File: config.mk
export PLATFORM = asap7
export DESIGN_NAME = regfile_mp
export DESIGN_NICKNAME = d
export VERILOG_FILES = /design/src/rtl/regfile_pkg.sv /design/src/rtl/regfile_wr_merge.sv /design/src/rtl/regfile_mp.sv
export SDC_FILE = /design/constraint.sdc
export NUM_CORES = 2
export LEC_CHECK = 0
export ABC_AREA = 1
export BUFFER_PORTS_ARGS = -buffer_cell BUFx2_ASAP7_75t_R
export CELL_PAD_IN_SITES_DETAIL_PLACEMENT = 0
export CELL_PAD_IN_SITES_GLOBAL_PLACEMENT = 1
export CORE_AREA = 1 1 48.5 48.7
export CORNER = BC
export CTS_CLUSTER_DIAMETER = 5
export DETAILED_ROUTE_END_ITERATION = 6
export DIE_AREA = 0 0 49.5 49.7
export HOLD_SLACK_MARGIN = 12.0
export PLACE_DENSITY_LB_ADDON = 0.1
export RECOVER_POWER = 25
export SLEW_MARGIN = 20
export SYNTH_ARGS = -nofsm -noshare
export SYNTH_HDL_FRONTEND = slang
export SYNTH_SLANG_ARGS = --single-unit
File: constraint.sdc
# times in ps, capacitances in fF
create_clock -name clk -period 2330 [get_ports clk]
set_input_delay 349.5 -clock clk [delete_from_list [all_inputs] [get_ports clk]]
set_output_delay 349.5 -clock clk [all_outputs]
set_load 0.5 [all_outputs]
File: src/rtl/regfile_pkg.sv
// Shared defaults and limits for the multi-port integer register file.
// Build option: define REGFILE_SCOREBOARD_EN to add the issue/busy scoreboard.
package regfile_pkg;

   localparam int          RF_DATAWIDTH = 32;
   localparam int          RF_NUM_REGS  = 32;
   localparam int          RF_ADDRWIDTH = 5;
   localparam int unsigned RF_ZERO_IDX  = 0;
   localparam int          RF_MAX_RD    = 4;
   localparam int          RF_MAX_WR    = 2;

   // An index names a writable register only if it is not x0 and exists.
   function automatic logic rf_idx_valid(input int unsigned idx, input int unsigned num_regs);
      return (idx != RF_ZERO_IDX) && (idx < num_regs);
   endfunction

endpackage

File: src/rtl/regfile_wr_merge.sv
// Combinational write-port merge for one register index: reports whether any
// enabled write port targets the index, the value that wins, and which port won.
// Later (higher-index) ports override earlier ones. Invalid indices never hit.
// Build option: none (REGFILE_SCOREBOARD_EN is handled in the top level).
module regfile_wr_merge
   import regfile_pkg::*;
#(
   parameter int DATAWIDTH = RF_DATAWIDTH,
   parameter int NUM_REGS  = RF_NUM_REGS,
   parameter int ADDRWIDTH = RF_ADDRWIDTH,
   parameter int NUM_WR    = 1
) (
   input  logic [NUM_WR-1:0]           wr_en_i,
   input  logic [NUM_WR*ADDRWIDTH-1:0] wr_addr_i,
   input  logic [NUM_WR*DATAWIDTH-1:0] wr_data_i,
   input  logic [ADDRWIDTH-1:0]        idx_i,
   output logic                        hit_o,
   output logic [DATAWIDTH-1:0]        data_o,
   output logic                        port_o
);

   // Scan ports in ascending order so the highest matching port is the last assignment.
   always_comb begin
      hit_o  = 1'b0;
      data_o = '0;
      port_o = 1'b0;
      if (rf_idx_valid(32'(idx_i), NUM_REGS)) begin
         for (int w = 0; w < NUM_WR; w++) begin
            if (wr_en_i[w] && (wr_addr_i[w*ADDRWIDTH +: ADDRWIDTH] == idx_i)) begin
               hit_o  = 1'b1;
               data_o = wr_data_i[w*DATAWIDTH +: DATAWIDTH];
               port_o = 1'(w);
            end
         end
      end
   end

endmodule

File: src/rtl/regfile_mp.sv
// Multi-port integer register file: x0 reads as zero, registered reads with
// write-first bypass, per-port read enable that holds the output during stalls.
// Build option: define REGFILE_SCOREBOARD_EN to add iss_en/iss_addr/rd_busy and
// a per-register busy bit (set on issue, cleared on writeback, issue wins).
module regfile_mp
   import regfile_pkg::*;
#(
   parameter int DATAWIDTH = RF_DATAWIDTH,
   parameter int NUM_REGS  = RF_NUM_REGS,
   parameter int ADDRWIDTH = RF_ADDRWIDTH,
   parameter int NUM_RD    = 2,
   parameter int NUM_WR    = 1
) (
   input  logic                        clk,
   input  logic                        rst,
   input  logic [NUM_RD-1:0]           rd_en,
   input  logic [NUM_RD*ADDRWIDTH-1:0] rd_addr,
   input  logic [NUM_WR-1:0]           wr_en,
   input  logic [NUM_WR*ADDRWIDTH-1:0] wr_addr,
   input  logic [NUM_WR*DATAWIDTH-1:0] wr_data,
`ifdef REGFILE_SCOREBOARD_EN
   input  logic                        iss_en,
   input  logic [ADDRWIDTH-1:0]        iss_addr,
   output logic [NUM_RD-1:0]           rd_busy,
`endif
   output logic [NUM_RD*DATAWIDTH-1:0] rd_data
);

   if (NUM_REGS < 2 || NUM_RD < 1 || NUM_RD > RF_MAX_RD || NUM_WR < 1 || NUM_WR > RF_MAX_WR
       || ADDRWIDTH < $clog2(NUM_REGS)) begin : g_param_check
      $error("regfile_mp: illegal parameter combination");
   end

   logic [DATAWIDTH-1:0] regs_q    [NUM_REGS];
   logic [NUM_REGS-1:0]  wr_hit;
   logic [DATAWIDTH-1:0] wr_val    [NUM_REGS];
   logic [NUM_RD-1:0]    rd_hit;
   logic [DATAWIDTH-1:0] rd_byp    [NUM_RD];
   logic [DATAWIDTH-1:0] rd_data_d [NUM_RD];
   logic [DATAWIDTH-1:0] rd_data_q [NUM_RD];
   // The winning port number is only of interest to other clients of the merge.
   logic [NUM_REGS-1:0]  st_port_unused;
   logic [NUM_RD-1:0]    rd_port_unused;

   // One merge per register resolves that register's next value.
   for (genvar r = 0; r < NUM_REGS; r++) begin : g_store
      regfile_wr_merge #(
         .DATAWIDTH (DATAWIDTH),
         .NUM_REGS  (NUM_REGS),
         .ADDRWIDTH (ADDRWIDTH),
         .NUM_WR    (NUM_WR)
      ) u_st_merge (
         .wr_en_i   (wr_en),
         .wr_addr_i (wr_addr),
         .wr_data_i (wr_data),
         .idx_i     (ADDRWIDTH'(r)),
         .hit_o     (wr_hit[r]),
         .data_o    (wr_val[r]),
         .port_o    (st_port_unused[r])
      );
   end

   // One merge per read port forwards a same-cycle write to the read address.
   for (genvar p = 0; p < NUM_RD; p++) begin : g_rd
      regfile_wr_merge #(
         .DATAWIDTH (DATAWIDTH),
         .NUM_REGS  (NUM_REGS),
         .ADDRWIDTH (ADDRWIDTH),
         .NUM_WR    (NUM_WR)
      ) u_rd_merge (
         .wr_en_i   (wr_en),
         .wr_addr_i (wr_addr),
         .wr_data_i (wr_data),
         .idx_i     (rd_addr[p*ADDRWIDTH +: ADDRWIDTH]),
         .hit_o     (rd_hit[p]),
         .data_o    (rd_byp[p]),
         .port_o    (rd_port_unused[p])
      );
      assign rd_data[p*DATAWIDTH +: DATAWIDTH] = rd_data_q[p];
   end

   // Storage update; x0 never hits, so it stays at its reset value of zero.
   always_ff @(posedge clk or posedge rst) begin
      if (rst) begin
         for (int r = 0; r < NUM_REGS; r++) regs_q[r] <= '0;
      end else begin
         for (int r = 0; r < NUM_REGS; r++) begin
            if (wr_hit[r]) regs_q[r] <= wr_val[r];
         end
      end
   end

   // Read value as seen after this edge's writes: bypass, else storage, else zero.
   always_comb begin
      for (int p = 0; p < NUM_RD; p++) begin
         rd_data_d[p] = '0;
         if (rd_hit[p]) begin
            rd_data_d[p] = rd_byp[p];
         end else if (rf_idx_valid(32'(rd_addr[p*ADDRWIDTH +: ADDRWIDTH]), NUM_REGS)) begin
            rd_data_d[p] = regs_q[rd_addr[p*ADDRWIDTH +: ADDRWIDTH]];
         end
      end
   end

`ifdef REGFILE_SCOREBOARD_EN
   logic [NUM_REGS-1:0] busy_q;
   logic [NUM_REGS-1:0] busy_d;
   logic [NUM_RD-1:0]   rd_busy_d;
   logic [NUM_RD-1:0]   rd_busy_q;

   assign rd_busy = rd_busy_q;

   // Busy next state: a write clears, an issue sets, and issue wins on the same edge.
   always_comb begin
      busy_d = '0;
      for (int r = 1; r < NUM_REGS; r++) begin
         busy_d[r] = (iss_en && (iss_addr == ADDRWIDTH'(r))) || (busy_q[r] && !wr_hit[r]);
      end
   end

   // Busy flag seen by each read port, taken from the post-update busy state.
   always_comb begin
      for (int p = 0; p < NUM_RD; p++) begin
         rd_busy_d[p] = 1'b0;
         if (rf_idx_valid(32'(rd_addr[p*ADDRWIDTH +: ADDRWIDTH]), NUM_REGS)) begin
            rd_busy_d[p] = busy_d[rd_addr[p*ADDRWIDTH +: ADDRWIDTH]];
         end
      end
   end

   // Busy array and read registers; a disabled port holds both data and busy.
   always_ff @(posedge clk or posedge rst) begin
      if (rst) begin
         busy_q <= '0;
         rd_busy_q <= '0;
         for (int p = 0; p < NUM_RD; p++) rd_data_q[p] <= '0;
      end else begin
         busy_q <= busy_d;
         for (int p = 0; p < NUM_RD; p++) begin
            if (rd_en[p]) begin
               rd_data_q[p] <= rd_data_d[p];
               rd_busy_q[p] <= rd_busy_d[p];
            end
         end
      end
   end
`else
   // Read registers; a disabled port holds its last data.
   always_ff @(posedge clk or posedge rst) begin
      if (rst) begin
         for (int p = 0; p < NUM_RD; p++) rd_data_q[p] <= '0;
      end else begin
         for (int p = 0; p < NUM_RD; p++) begin
            if (rd_en[p]) rd_data_q[p] <= rd_data_d[p];
         end
      end
   end
`endif

endmodule

==> out/metrics.cfg <==
[run_status]
outcome = finished with violations
violations = max-capacitance violations, max-slew violations

[logic_synthesis]
synth_top_area_share_pct = 38.0
syn_avg_cell_area_sq_um = 0.127
synth_area_leaders = DFFASRHQNx1 38%, NAND2x1 10%, AO21x1 9.8%, AOI21x1 9.7%, NOR2x1 9.5%
seq_area_frac_synth_pct = 38.0
synth_cell_types = 30
synth_seq_cells = 1056
yosysTopAreaCell = DFFASRHQNx1
yosys_most_used_dff = DFFASRHQNx1
synthArstFlopShare_pct = 100
syn-cell-area_sq_um = 1050
synthCells = 8279
ys.warnings.count = 1

[clock_tree]
cts_resized = 0
cts_max_level = 4
tritoncts = built
postCtsSetupBuffers = 0
root_buffer = BUFx16f
cts.sinks = 1056
clk_pin_slew_ps = 9
postCtsHoldBufs = 0
clock_latency_ps = 96
cts_buffer_depth = 3
cts_made_buffers = 198

[detailed_routing]
ant_nets = 0
wire_per_inst_microns = 3.59
drt_first_iter_violations = 1697
drt_first_pass_iters = 6
routed_wl_microns = 34800
via_per_inst = 8.48
drcViolationCount = 0
vias = 82200

[critical_path]
crit_required_ps = 2431
cp_cell_sequence = BUFx2, INVx1, BUFx2, BUFx2, BUFx3, BUFx6f, BUFx16f
critPathCaptureType = async pin
cpMostUsedCell = BUFx2
critPathArrivalTime_ps = 941
max_stage_delay_ps = 113
worstPathMaxFanout = 66
slowest_stage = INVx1
setup.worst_path.class = in2async
critPathLaunchType = primary input

[floorplanning]
fp-row-count = 176
dieWidth_microns = 49.5
initial_core_util_pct = 46.7
coreArea_sq_um = 2260
die_h_microns = 49.7
ios = 116
die_area_sq_um = 2460

[final_layout]
area_delta_synth_final_pct = 13.4
fin_cells = 9696
drive_gt1_share_pct = 12.3
final_util_pct = 53.0
n_fill_cell = 12200
nNetsFinal = 9140
fin_area_sq_um = 1200
antenna_cells = 0

[timing]
worst_pin_slew_ps = 382
fin_setup_tns_ps = 0
final.period_utilization_pct = 36.0
final_hold_viol_count = 0
setup_slack_ps = 1491
fmax_ghz = 1.19
rsz0062_at_grt = no
finClkSkew_ps = 13.1
relSlewSlack_pct = -19.3
min_period_ps = 839
setup_viol = 0
fin_hold_ws_ps = 46.7
drv_slew = 55

[power_and_ir_drop]
switching_share_pct = 28.1
total_power_mw = 3.25
power.switching_uw = 915
ir_worst_vdd_mv = 1.38
clkPwrFrac_pct = 54.2
power_frac_seq_pct = 25.8
p_comb_share_pct = 19.9
p_leak_nw = 607
p_int_mw = 2.34
p_per_area_nw_per_um2 = 2720

[grt]
grt_max_degree = 105
grt_pass1_vias = 69100
grt_pass1_wl_microns = 48300
overflow = 0
grtUsageTotal_pct = 16.6

[place]
port_buffers = 115
post-place-ws_ps = 1499
post_dp_cell_area_sq_um = 1080
gp_congestion = 0.582
dp_hpwl_microns = 19900
dp.cells = 9313

[job]
max-cap-violations = 1

[min_path]
hold_class = reg2reg

-- critical path, delay by kind of cell --
kind | cells | cell delay (ps)
buffers and inverters | 7 | 416
-- logic make-up after synthesis --
| kind of cell | synth area share, % |
|---|---|
| AOI/OAI and AO/OA | 31.0 |
| and+or+nand+nor | 22.3 |
| buffers and inverters | 8.65 |
| DFF | 38.0 |
| xor gates and xnor gates | 0.122 |
| other | 0.00415 |
-- sequential cells by signal, indices dropped and copies added, names as in the netlist --
| name | flops |
|---|---|
| regs_q | 992 |
| rd_data | 64 |
-- Yosys cell counts (53+ instances only) --
| cell type | instances |
|---|---|
| NAND2x1 | 1237 |
| AO21x1 | 1175 |
| NOR2x1 | 1142 |
| DFFASRHQNx1 | 1056 |
| AOI21x1 | 876 |
| INVx1 | 817 |
| OAI21x1 | 555 |
| BUFx2 | 549 |
| OA21x2 | 446 |
| BUFx3 | 124 |
| NAND3x1 | 88 |
| AOI22x1 | 53 |
-- per-layer routing --
layer / wire, microns / track usage (%)
M7: 22 / 0.0735
M6: 7 / 0
M5: 931 / 2.97
M4: 4370 / 4.76
M3: 17100 / 34.0
M2: 12400 / 39.6
-- worst paths after layout --
kind | cells past startpoint | slack (ps) | endpoint | start
setup / recovery | 7 | 1491 | regs_q[854] | rst
hold / removal | 3 | 47 | rd_data[48] | rd_data[48]
setup reg to reg | 7 | 2151 | rd_data[12] | regs_q[108]
hold reg to reg | 3 | 47 | rd_data[48] | rd_data[48]
max in group clk | 11 | 1546 | rd_data[4] | rd_addr[1]
min in group asynchronous | 2 | 337 | regs_q[73] | rst
-- layout by cell type (no fill, tap or decap), drive strengths merged --
cell type,netlist,routed
AOI211,5,5
OAI22,1,1
OA21,446,446
TIEHI,1,1056
AOI21,876,876
AO21,1175,1175
CKINVDC,0,3
NOR2,1145,1145
NAND3,88,88
AND3,16,16
DFFASRHQN,1056,1056
BUF,709,539
NAND2,1269,1269
INV,824,912
AND2,9,9
NOR3,32,32
XOR2,5,5
AOI22,53,53
XNOR2,3,3
OAI21,555,555
AOI221,11,11
-- layout make-up --
type	count	area (sq um)	area share, %
Inverter	824	36.7	3.07
Tie cell	1056	46.2	3.86
Multi-Input combinational cell	5689	562	47.0
Clock buffer	276	102	8.51
Clock inverter	91	8.76	0.733
Timing Repair Buffer	263	26.9	2.25
Sequential cell	1056	400	33.5
Tap cell	441	12.9	1.08
-- power by group through the flow --
stage	combinational, mW	clock [mW]	sequential, mW
6_report	0.649	1.76	0.839
5_1_grt	0.675	1.80	0.846
4_1_cts	0.638	1.77	0.838
3_5_place_dp	0.636	0	0.847
3_3_place_gp	0.633	0	0.847
2_1_floorplan	0.554	0	0.863
No activity file was read; power rests on OpenSTA's default activity.
